### config.mk
export PLATFORM = asap7
export DESIGN_NAME = double_dabble_arbiter
export DESIGN_NICKNAME = d
export VERILOG_FILES = /design/src/rtl/double_dabble_arbiter.sv
export SDC_FILE = /design/constraint.sdc
export NUM_CORES = 1
export LEC_CHECK = 0
export BUFFER_PORTS_ARGS = -buffer_cell BUFx2_ASAP7_75t_R
export CAP_MARGIN = 40
export CORE_MARGIN = 1.5
export CORE_UTILIZATION = 52
export CORNER = TC
export CTS_CLUSTER_DIAMETER = 25
export DETAILED_ROUTE_END_ITERATION = 8
export GPL_TIMING_DRIVEN = 0
export HOLD_SLACK_MARGIN = 3.0
export PLACE_DENSITY = 0.75
export SLEW_MARGIN = 15
export SYNTH_ARGS = -nofsm -noshare
export SYNTH_HDL_FRONTEND = slang
export SYNTH_SLANG_ARGS = --single-unit
export TNS_END_PERCENT = 1
### constraint.sdc
# times in ps, capacitances in fF
create_clock -name clk -period 295 [get_ports clk]
set_clock_uncertainty 5 [all_clocks]
set_input_delay 59 -clock clk [delete_from_list [all_inputs] [get_ports clk]]
set_output_delay 59 -clock clk [all_outputs]
set_load 10 [all_outputs]
### src/rtl/double_dabble_arbiter.sv
// double_dabble_arbiter: shares one pipelined binary-to-BCD converter between Requesters channels, tagging each issue.
// Latency: handshake at T -> dd_bin_valid at T+1 -> FIFO write at T+1+Converter_Latency -> rsp_valid at T+2+Converter_Latency.
// Backpressure: rsp_ready never stalls the converter; grants stop while tag pipe + FIFO already hold Fifo_Depth results.
// Build option: define DD_ARB_STRICT_PRIORITY_EN for fixed lowest-index-wins priority (no round-robin pointer).
module double_dabble_arbiter #(
  parameter int Input_Bit_Width   = 8,
  parameter int Requesters        = 4,
  parameter int Converter_Latency = 3,
  parameter int Fifo_Depth        = 4,
  parameter int Total_Nibbles     = (Input_Bit_Width / 3) + 1
) (
  input  logic                                  clk,
  input  logic                                  clk_en,
  input  logic                                  sync_rst,
  input  logic [Requesters-1:0]                 req_valid,
  input  logic [Requesters*Input_Bit_Width-1:0] req_data,
  output logic [Requesters-1:0]                 req_ready,
  output logic [Input_Bit_Width-1:0]            dd_bin,
  output logic                                  dd_bin_valid,
  input  logic [Total_Nibbles*4-1:0]            dd_nibbles_in,
  input  logic [Total_Nibbles-1:0]              dd_digit_valid_in,
  output logic                                  rsp_valid,
  input  logic                                  rsp_ready,
  output logic [$clog2(Requesters)-1:0]         rsp_id,
  output logic [Total_Nibbles*4-1:0]            rsp_nibbles,
  output logic [Total_Nibbles-1:0]              rsp_digit_valid
);

  localparam int IdW  = $clog2(Requesters);
  localparam int Aw   = $clog2(Fifo_Depth);
  localparam int CrW  = $clog2(Fifo_Depth + 1);
  localparam int EntW = IdW + Total_Nibbles * 5;

  logic [CrW-1:0]             credits_used;
  logic                       credit_ok;
  logic                       grant_vld;
  logic [IdW-1:0]             grant_id;
  logic [Input_Bit_Width-1:0] grant_dat;
  int                         scan_int;

  logic [IdW-1:0]               issue_id;
  logic [Converter_Latency-1:0] pipe_vld;
  logic [IdW-1:0]               pipe_id [Converter_Latency];

  logic [EntW-1:0] fifo_mem [Fifo_Depth];
  logic [Aw:0]     wr_ptr;
  logic [Aw:0]     rd_ptr;
  logic            push;
  logic            pop;

  // Credits cover every result already issued but not yet popped, so the FIFO cannot overflow.
  assign credit_ok = (credits_used < CrW'(Fifo_Depth));

`ifdef DD_ARB_STRICT_PRIORITY_EN
  // Fixed priority: lowest requesting index wins, no pointer state.
  always_comb begin
    grant_vld = 1'b0;
    grant_id  = '0;
    scan_int  = 0;
    if (clk_en && credit_ok && !sync_rst) begin
      for (int i = 0; i < Requesters; i++) begin
        scan_int = i;
        for (int j = 0; j < Requesters; j++) begin
          if (!grant_vld && scan_int == j && req_valid[j]) begin
            grant_vld = 1'b1;
            grant_id  = IdW'(j);
          end
        end
      end
    end
  end
`else
  logic [IdW-1:0] rr_ptr;

  // Round-robin: first requesting index at or after rr_ptr, wrapping.
  always_comb begin
    grant_vld = 1'b0;
    grant_id  = '0;
    scan_int  = 0;
    if (clk_en && credit_ok && !sync_rst) begin
      for (int i = 0; i < Requesters; i++) begin
        scan_int = (int'(rr_ptr) + i) % Requesters;
        for (int j = 0; j < Requesters; j++) begin
          if (!grant_vld && scan_int == j && req_valid[j]) begin
            grant_vld = 1'b1;
            grant_id  = IdW'(j);
          end
        end
      end
    end
  end

  // Move the pointer just past each granted index; idle cycles leave it alone.
  always_ff @(posedge clk) begin
    if (sync_rst) begin
      rr_ptr <= '0;
    end else if (grant_vld) begin
      rr_ptr <= (grant_id == IdW'(Requesters - 1)) ? '0 : grant_id + 1'b1;
    end
  end
`endif

  // Decode the grant into the one-hot ready vector and select the granted operand.
  always_comb begin
    req_ready = '0;
    grant_dat = '0;
    for (int j = 0; j < Requesters; j++) begin
      if (grant_vld && grant_id == IdW'(j)) begin
        req_ready[j] = 1'b1;
        grant_dat    = req_data[j*Input_Bit_Width +: Input_Bit_Width];
      end
    end
  end

  // Issue register feeding the converter; the tag rides alongside dd_bin_valid.
  always_ff @(posedge clk) begin
    if (sync_rst) begin
      dd_bin       <= '0;
      dd_bin_valid <= 1'b0;
      issue_id     <= '0;
    end else if (clk_en) begin
      dd_bin_valid <= grant_vld;
      if (grant_vld) begin
        dd_bin   <= grant_dat;
        issue_id <= grant_id;
      end
    end
  end

  // Shadow tag pipe matching the converter depth; its last stage marks a valid converter result.
  always_ff @(posedge clk) begin
    if (sync_rst) begin
      pipe_vld <= '0;
      for (int k = 0; k < Converter_Latency; k++) pipe_id[k] <= '0;
    end else if (clk_en) begin
      pipe_vld[0] <= dd_bin_valid;
      pipe_id[0]  <= issue_id;
      for (int k = 1; k < Converter_Latency; k++) begin
        pipe_vld[k] <= pipe_vld[k-1];
        pipe_id[k]  <= pipe_id[k-1];
      end
    end
  end

  assign push      = clk_en && pipe_vld[Converter_Latency-1];
  assign pop       = clk_en && rsp_valid && rsp_ready;
  assign rsp_valid = (wr_ptr != rd_ptr);
  assign {rsp_id, rsp_nibbles, rsp_digit_valid} = fifo_mem[rd_ptr[Aw-1:0]];

  // Result FIFO: registered head, no fall-through; pointers carry an extra wrap bit.
  always_ff @(posedge clk) begin
    if (sync_rst) begin
      wr_ptr <= '0;
      rd_ptr <= '0;
      for (int e = 0; e < Fifo_Depth; e++) fifo_mem[e] <= '0;
    end else begin
      if (push) begin
        fifo_mem[wr_ptr[Aw-1:0]] <= {pipe_id[Converter_Latency-1], dd_nibbles_in, dd_digit_valid_in};
        wr_ptr                   <= wr_ptr + 1'b1;
      end
      if (pop) rd_ptr <= rd_ptr + 1'b1;
    end
  end

  // Credit counter: +1 per grant, -1 per pop, unchanged when both happen together.
  always_ff @(posedge clk) begin
    if (sync_rst) begin
      credits_used <= '0;
    end else if (grant_vld && !pop) begin
      credits_used <= credits_used + 1'b1;
    end else if (!grant_vld && pop) begin
      credits_used <= credits_used - 1'b1;
    end
  end

endmodule
==> results of run 1 <==
[where the power goes]
group          internal (µW)  switching, µW  total (µW)
registers                422           6.98         429
logic                   79.9           91.9         172
clock network            123            131         253
total                    624            229         854
[layout make-up]
type | instances | share of cell area, %
repair buffers | 94 | 9.78
multi-input cells | 352 | 41.5
clock inverters | 1 | 0.0851
well taps | 86 | 2.93
flip-flops and latches | 101 | 34.4
clock buffers | 15 | 2.25
plain buffers | 37 | 4.63
inverters | 83 | 4.41
[per-stage QoR]
step / worst slack [ps] / setup TNS (ps) / utilization (%)
after floorplan: -67.2 / -202 / -
after global placement: -61.0 / -558 / 59.3
after detailed placement: -62.7 / -604 / 59.3
after CTS: -80.5 / -1206 / 62.3
after global routing: -83.7 / -1442 / 63.0
final: -73.6 / -1144 / 63.0
[worst max-delay path, cell delays in order, from the launching register on]
cell and delay (ps):
DFFHQNx1 72, AND2x2 32, AO21x2 27, AO221x2 41, BUFx12f 22, AND3x1 18
BUFx6f 23
[final timing paths]
| kind | slack [ps] | cells past startpoint | endpoint | from |
|---|---|---|---|---|
| worst max-delay path | -74 | 6 | req_ready[2] | rr_ptr[1] |
| worst min-delay path | 9 | 2 | fifo_mem[1][10] | dd_nibbles_in[7] |
| worst max register to register | -50 | 8 | credits_used[2] | wr_ptr[1] |
| worst min register to register | 46 | 1 | fifo_mem[2][16] | pipe_id[0][5] |
[what timing repair did]
item                       in CTS  in global routing
gates resized for setup        66                 22
hold endpoints to repair        0                  0
pin swaps                       7                 10
setup buffers                   5                  6
setup endpoints to repair      24                 30
[flip-flops by register name, indices dropped and copies added (netlist names), named ones only]
name and cells:
rr_ptr 2, dd_bin_valid 1, rd_ptr 3, issue_id 2
fifo_mem 68, pipe_id 6, dd_bin 8, wr_ptr 3
credits_used 3, pipe_vld 3
[synth_stat cells (2+ instances only)]
cell,instances
OAI21x1,17
OR2x2,3
AND3x1,45
BUFx3,10
AND2x4,6
INVx2,2
BUFx2,26
OR4x1,3
XOR2x2,3
AO21x2,11
OA211x2,34
AND4x2,2
AOI21x1,4
OA21x2,25
DFFHQNx1,101
NOR2x1,26
BUFx6f,3
AND2x2,23
AO22x1,17
XNOR2x2,5
OR3x1,16
INVx1,80
XNOR2x1,2
NAND2x1,29
AO21x1,71
[metal layers]
metal	global-route usage [%]	routed length, µm
M2	18.1	564
M4	3.16	165
M7	0	0
M5	3.11	54
M6	0	0
M3	17.7	751
[cells by family after synthesis]
family / count (synthesis) / share of synthesized area [%]
compound gates: 184 / 26.8
fa+ha+maj: 1 / 0.283
xor+xnor: 10 / 2.26
simple gates: 157 / 19.9
flops: 101 / 40.8
buf+inv: 123 / 9.95
[layout by cell type (no fill, tap or decap), types with 17 or more instances in the layout]
cell,Yosys,final
DFFHQNx1,101,100
NAND2x1,29,28
INVx1,80,78
BUFx6f,3,21
OA21x2,25,25
OA211x2,34,34
AO21x1,71,71
AND3x1,45,45
AND2x2,23,22
OAI21x1,17,17
BUFx2,26,78
AO22x1,17,17
BUFx3,10,26
NOR2x1,26,26
==> results.tsv, run 1 <==
metric	value	unit
max_cap_violations	0	
status	complete, but fails checks	
yosysTopAreaCell	DFFHQNx1	
syn_area_per_cell	0.125	µm²
cts_tree	done	
worst_pin_slew	71.2	ps
fin_cells	769	
synthesis.area	72.1	µm²
overflow	0	
fillers	719	
hold_path.class	in -> reg	
p_per_area	9960	nW/µm²
grt_pass1_vias	5079	
ys.flop_type	DFFHQNx1	
seq_area_frac_synth	40.8	%
die_h	14.8	µm
finalCriticalPeriod	369	ps
regArea	29.5	µm²
relSlewSlack	77.8	%
rsz0062_at_grt	true	
worstSetupEndpointType	primary output	
grt_pass1_wl	2390	µm
power	854	µW
vias	5276	
area_delta_synth_final	18.9	%
synth_nets	632	
yosys_warnings	1	
leakagePower	0.0895	µW
hpwl	1120	µm
htreeDepth	3	
ys_ff_latch	101	
vdd_drop_max	3.55	mV
setup_slack	-73.6	ps
clk_latency	67	ps
setup_violations	30	
yosys.cell_types.count	37	
critPathMaxFanout	5	
cts_made_buffers	9	
synthCells	576	
nets	734	
clkTransAtPathRegs	29	ps
slew_viol_final	0	
hold_violations	0	
path_class	reg -> out	
required	231	ps
drive_above_1_share	39.8	%
dpl_cell_area	80.7	µm²
worstSetupStartpointType	register	
ioPinCount	86	
routed_wl	1540	µm
drtAntennaViolNets	0	
start_util	53.0	%
ctsLongestPathBuffers	2	
gp_congestion	0.529	
final_area	85.7	µm²
port_buffers	83	
multi_input_area	35.6	µm²
placed_cells	745	
ctsHoldBuffers	0	
drtPass1Iterations	4	
wl_per_cell	2.00	µm
rows	43	
synth_top_area_share	40.8	%
dieArea	218	µm²
critical_path_arrival	305	ps
cts_root_buf	BUFx4	
final_min_period_over_clock_period	125	%
grt.total_usage	8.63	%
first_iter_violations	124	
hold_ws	9.18	ps
cts_sinks	101	
core_area	136	µm²
antenna-diode-count	0	
synth-async-reset-ratio	0	%
netlist_top_cells_area	DFFHQNx1 (41%), AO21x1 (8.6%), OA211x2 (5.5%)	
max_freq	2710	MHz
chipWidth	14.8	µm
violations	negative setup slack	
post_drt_via_cell_ratio	6.86	
grt_start_max_net_pins	20	
drc	0	
Power figures use the tool's default switching activity.
==> run 2, diff against run 1 <==
--- a/config.mk
+++ b/config.mk
@@ -8,13 +8,13 @@
 export BUFFER_PORTS_ARGS = -buffer_cell BUFx2_ASAP7_75t_R
 export CAP_MARGIN = 40
 export CORE_MARGIN = 1.5
-export CORE_UTILIZATION = 52
+export CORE_UTILIZATION = 40
 export CORNER = TC
-export CTS_CLUSTER_DIAMETER = 25
+export CTS_CLUSTER_DIAMETER = 50
 export DETAILED_ROUTE_END_ITERATION = 8
 export GPL_TIMING_DRIVEN = 0
 export HOLD_SLACK_MARGIN = 3.0
-export PLACE_DENSITY = 0.75
+export PLACE_DENSITY = 0.6
 export SLEW_MARGIN = 15
 export SYNTH_ARGS = -nofsm -noshare
 export SYNTH_HDL_FRONTEND = slang
==> results.tsv, run 2 (synthesis results as in run 1) <==
metric	value	unit
status	complete, but fails checks	
violations	negative setup slack	
rsz0062_at_grt	true	
hold_path.class	in -> reg	
hold_ws	8.68	ps
critPathMaxFanout	5	
grt.total_usage	7.42	%
drive_above_1_share	39.1	%
cp_slowest_cell	DFFHQNx1	
clk_latency	67	ps
finalCriticalPeriod	368	ps
regMostFlops	fifo_mem	
p_seq_share	48.5	%
cpPeakStageDelay	69	ps
setup_violations	28	
reg_top3	fifo_mem x68, dd_bin x8, pipe_id x6	
core_area	177	µm²
final_cell_mix	DFFHQNx1 (100), INVx1 (79), BUFx2 (77)	
post_drt_via_cell_ratio	6.84	
rows	49	
largest_reg_flops	68	
rrSetupSlack	-48	ps
overflow	0	
final_common_cell	DFFHQNx1	
max_cap_violations	0	
ioPinCount	86	
nets	731	
antenna-diode-count	0	
grt_pass1_vias	4945	
first_iter_violations	61	
hold_violations	0	
required	231	ps
leakagePower	0.0898	µW
clockPowerShare	32.5	%
area_delta_synth_final	19.3	%
relSlewSlack	77.0	%
worstSetupEndpointType	primary output	
vdd_drop_max	3.83	mV
cts_root_buf	BUFx4	
gp_congestion	0.526	
wl_per_cell	2.10	µm
worstSetupStartpointType	register	
cp_top_family	buffers and inverters	
cts_made_buffers	9	
start_util	40.7	%
crit_chain	INVx1 -> AO21x1 -> AO221x1 -> BUFx6f -> BUFx12f -> AND3x1 -> BUFx6f	
routed_wl	1640	µm
slew_viol_final	0	
cts_tree	done	
htreeDepth	3	
path_common_cell	BUFx6f	
ctsLongestPathBuffers	2	
critical_path_arrival	304	ps
p_comb_share	19.0	%
final_min_period_over_clock_period	125	%
final_util	48.6	%
chipWidth	16.4	µm
p_per_area	10300	nW/µm²
switching_share	26.7	%
setup_slack	-73.2	ps
worst_pin_slew	73.6	ps
grt_pass1_wl	2510	µm
fin_tns_setup	-1148	ps
final_area	86.0	µm²
path_class	reg -> out	
cts_sinks	101	
p_sw	236	µW
drc	0	
vias	5318	
dpl_cell_area	81.0	µm²
dieArea	270	µm²
grt_start_max_net_pins	18	
drtPass1Iterations	4	
max_freq	2720	MHz
internal_power	648	µW
placed_cells	757	
port_buffers	83	
drtAntennaViolNets	0	
hpwl	1170	µm
die_h	16.4	µm
clkTransAtPathRegs	29	ps
critical_path_buf_inv_count	4	
fin_cells	778	
run 2: cell type report:
cell class | count | area (µm²)
clock buffers | 14 | 2.17
well taps | 98 | 2.86
inverters | 83 | 3.78
clock inverters | 2 | 0.175
flip-flops and latches | 101 | 29.5
plain buffers | 38 | 4.16
multi-input cells | 352 | 35.5
fillers | 901 | 91.1
repair buffers | 90 | 7.96
run 2: worst register-to-register path: stages (launching register included):
cell and delay, ps:
DFFHQNx2 79, XOR2x2 34, OR3x2 38, AND2x4 27, OR2x2 24, BUFx3 20
FAx1 39, AND4x1 39, AO221x2 30
run 2: through the flow:
step | total power, µW | setup WS, ps
after floorplan | 569 | -67.2
after global placement | 604 | -63.1
after detailed placement | 605 | -66.4
after CTS | 886 | -78.3
after global routing | 906 | -86.9
final | 884 | -73.2
run 2: worst paths after layout:
path	startpoint	to	depth (start not counted)
hold / removal	dd_nibbles_in[1]	fifo_mem[1][4]	2
setup reg to reg	wr_ptr[1]	credits_used[2]	8
hold reg to reg	pipe_id[0][4]	fifo_mem[2][15]	1
setup / recovery	rr_ptr[1]	req_ready[2]	7
run 2: repair_timing:
item	4_1_cts	5_1_grt
hold buffers	0	1
setup endpoints to repair	24	31
resized for setup	57	29
pin swaps	3	12
setup buffers	6	0
hold endpoints to repair	0	2
run 2: power groups by stage:
stage                     clock (µW)  combinational [µW]  sequential, µW
after floorplan                    0                 123             446
after global placement             0                 157             446
after detailed placement           0                 159             446
after CTS                        290                 167             429
after global routing             301                 175             429
final                            287                 168             429
run 2: per-layer routing:
metal / wire, µm / up-vias / global-route usage (%)
M1: - / 2118 / -
M2: 640 / 2872 / 16.4
M3: 785 / 266 / 14.9
M4: 135 / 62 / 2.62
M5: 74 / 0 / 2.22
M6: 0 / 0 / 0
M7: 0 / - / 0
==> run 3, diff against run 2 <==
--- a/config.mk
+++ b/config.mk
@@ -5,7 +5,7 @@
 export SDC_FILE = /design/constraint.sdc
 export NUM_CORES = 1
 export LEC_CHECK = 0
-export BUFFER_PORTS_ARGS = -buffer_cell BUFx2_ASAP7_75t_R
+export BUFFER_PORTS_ARGS = -buffer_cell BUFx3_ASAP7_75t_R
 export CAP_MARGIN = 40
 export CORE_MARGIN = 1.5
 export CORE_UTILIZATION = 40
==> results.tsv, run 3 (synthesis results as in run 1) <==
metric	value	unit
reg_top3	fifo_mem x68, dd_bin x8, pipe_id x6	
grt.total_usage	7.52	%
slew_viol_final	0	
clk_latency	67	ps
grt_start_max_net_pins	18	
grt_pass1_vias	5035	
hpwl	1180	µm
pre_cts_slack	-51.4	ps
die_h	16.4	µm
final_min_period_over_clock_period	124	%
required	231	ps
hold_violations	0	
rsz0062_at_grt	true	
cts_root_buf	BUFx4	
ioPinCount	86	
max_freq	2740	MHz
worstSetupEndpointType	primary output	
final_util	49.6	%
setup_violations	28	
hold_depth	3	
largest_reg_flops	68	
grt_pass1_wl	2540	µm
p_sw	233	µW
final_cell_mix	DFFHQNx1 (100), BUFx3 (85), INVx1 (78)	
status	complete, but fails checks	
path_class	reg -> out	
worstSetupStartpointType	register	
wl_per_cell	2.08	µm
r2r-end	credits_used[2]	
setup_slack	-70.6	ps
final_area	88.0	µm²
regMostFlops	fifo_mem	
cts_made_buffers	9	
finalCriticalPeriod	366	ps
drtPass1Iterations	3	
m4_length	128	µm
htreeDepth	3	
route.m3.wl	791	µm
hold_path.class	in -> reg	
dpl_cell_area	82.2	µm²
vias	5337	
clockPowerShare	32.4	%
gp_congestion	0.529	
p_comb_share	19.7	%
p_seq_share	47.9	%
drtAntennaViolNets	0	
final_common_cell	DFFHQNx1	
antenna-diode-count	0	
core_area	177	µm²
port_buffers	83	
worst_pin_slew	76.2	ps
vdd_drop_max	3.35	mV
crit_chain	AND2x2 -> AO21x2 -> AO221x1 -> BUFx12f -> AND3x1 -> BUFx6f	
cts_tree	done	
internal_power	661	µW
cp_slowest_cell	DFFHQNx1	
drive_above_1_share	40.4	%
switching_share	26.1	%
r2r-start	wr_ptr[1]	
rows	49	
min_to	fifo_mem[2][16]	
critical_path_arrival	302	ps
post_drt_via_cell_ratio	6.75	
area_delta_synth_final	22.0	%
critPathMaxFanout	5	
violations	negative setup slack	
first_iter_violations	95	
power	894	µW
p_per_area	10200	nW/µm²
rrSetupSlack	-48	ps
leakagePower	0.0930	µW
routed_wl	1650	µm
drt-m2-wl	654	µm
routed.top_layer	M5	
cts_sinks	101	
dieArea	270	µm²
nets	745	
start_util	40.7	%
overflow	0	
clkTransAtPathRegs	29	ps
hold_path.startpoint	sync_rst	
chipWidth	16.4	µm
ctsLongestPathBuffers	2	
reg2reg_depth	8	
drc	0	
cpPeakStageDelay	71	ps
fin_tns_setup	-1105	ps
max_cap_violations	0	
relSlewSlack	76.2	%
==> run 3: cell types whose count changed in the layout (fill, tap and decap cells not counted), sizes merged <==
cell  before  now
INV       85   83
BUF      142  157
==> run 3: cell type report <==
cell class,count,area (µm²)
plain buffers,37,4.01
clock buffers,15,2.35
fillers,893,89.2
inverters,83,3.79
multi-input cells,352,35.5
flip-flops and latches,101,29.5
well taps,98,2.86
repair buffers,105,9.96
==> run 3: timing repair <==
| action | CTS | global route |
|---|---|---|
| pin swaps | 7 | 8 |
| setup buffers | 3 | 4 |
| endpoints found under the setup margin | 24 | 30 |
| resized for setup | 55 | 11 |
| hold buffers | 4 | 11 |
| endpoints found under the hold margin | 5 | 20 |
==> run 3: how the worst max path moves through the flow <==
stage,start,end
2_1_floorplan,wr_ptr[1],credits_used[2]
3_3_place_gp,req_valid[0],req_ready[3]
3_5_place_dp,req_valid[0],req_ready[3]
4_1_cts,rr_ptr[1],req_ready[2]
5_1_grt,rr_ptr[1],req_ready[2]
6_report,rr_ptr[1],req_ready[2]
==> run 3: worst max-delay path: cells and delay by family, from the launching register on <==
| kind | cells | cell delay (ps) |
|---|---|---|
| buffers and inverters | 2 | 47 |
| AND/OR/NAND/NOR | 2 | 48 |
| AO/OA/AOI/OAI | 2 | 66 |
| flip-flops | 1 | 71 |
==> run 3: through the flow <==
step,hold WS [ps],std cells
floorplan,45.2,576
CTS,3.08,777
global placement,46.3,757
finish,17.1,791
global route,11.4,791
detailed placement,46.6,757
==> run 3: metal layers <==
layer / vias up / track usage (%)
M7: - / 0
M6: 0 / 0
M5: 0 / 2.22
M4: 64 / 2.68
M3: 270 / 15.1
M2: 2856 / 16.6
M1: 2147 / -
==> run 3: power groups by stage <==
stage	combinational [µW]	clock (µW)	sequential (µW)
after floorplan	123	0	446
after global placement	165	0	446
after detailed placement	166	0	446
after CTS	172	294	429
after global routing	184	305	429
final	176	290	429
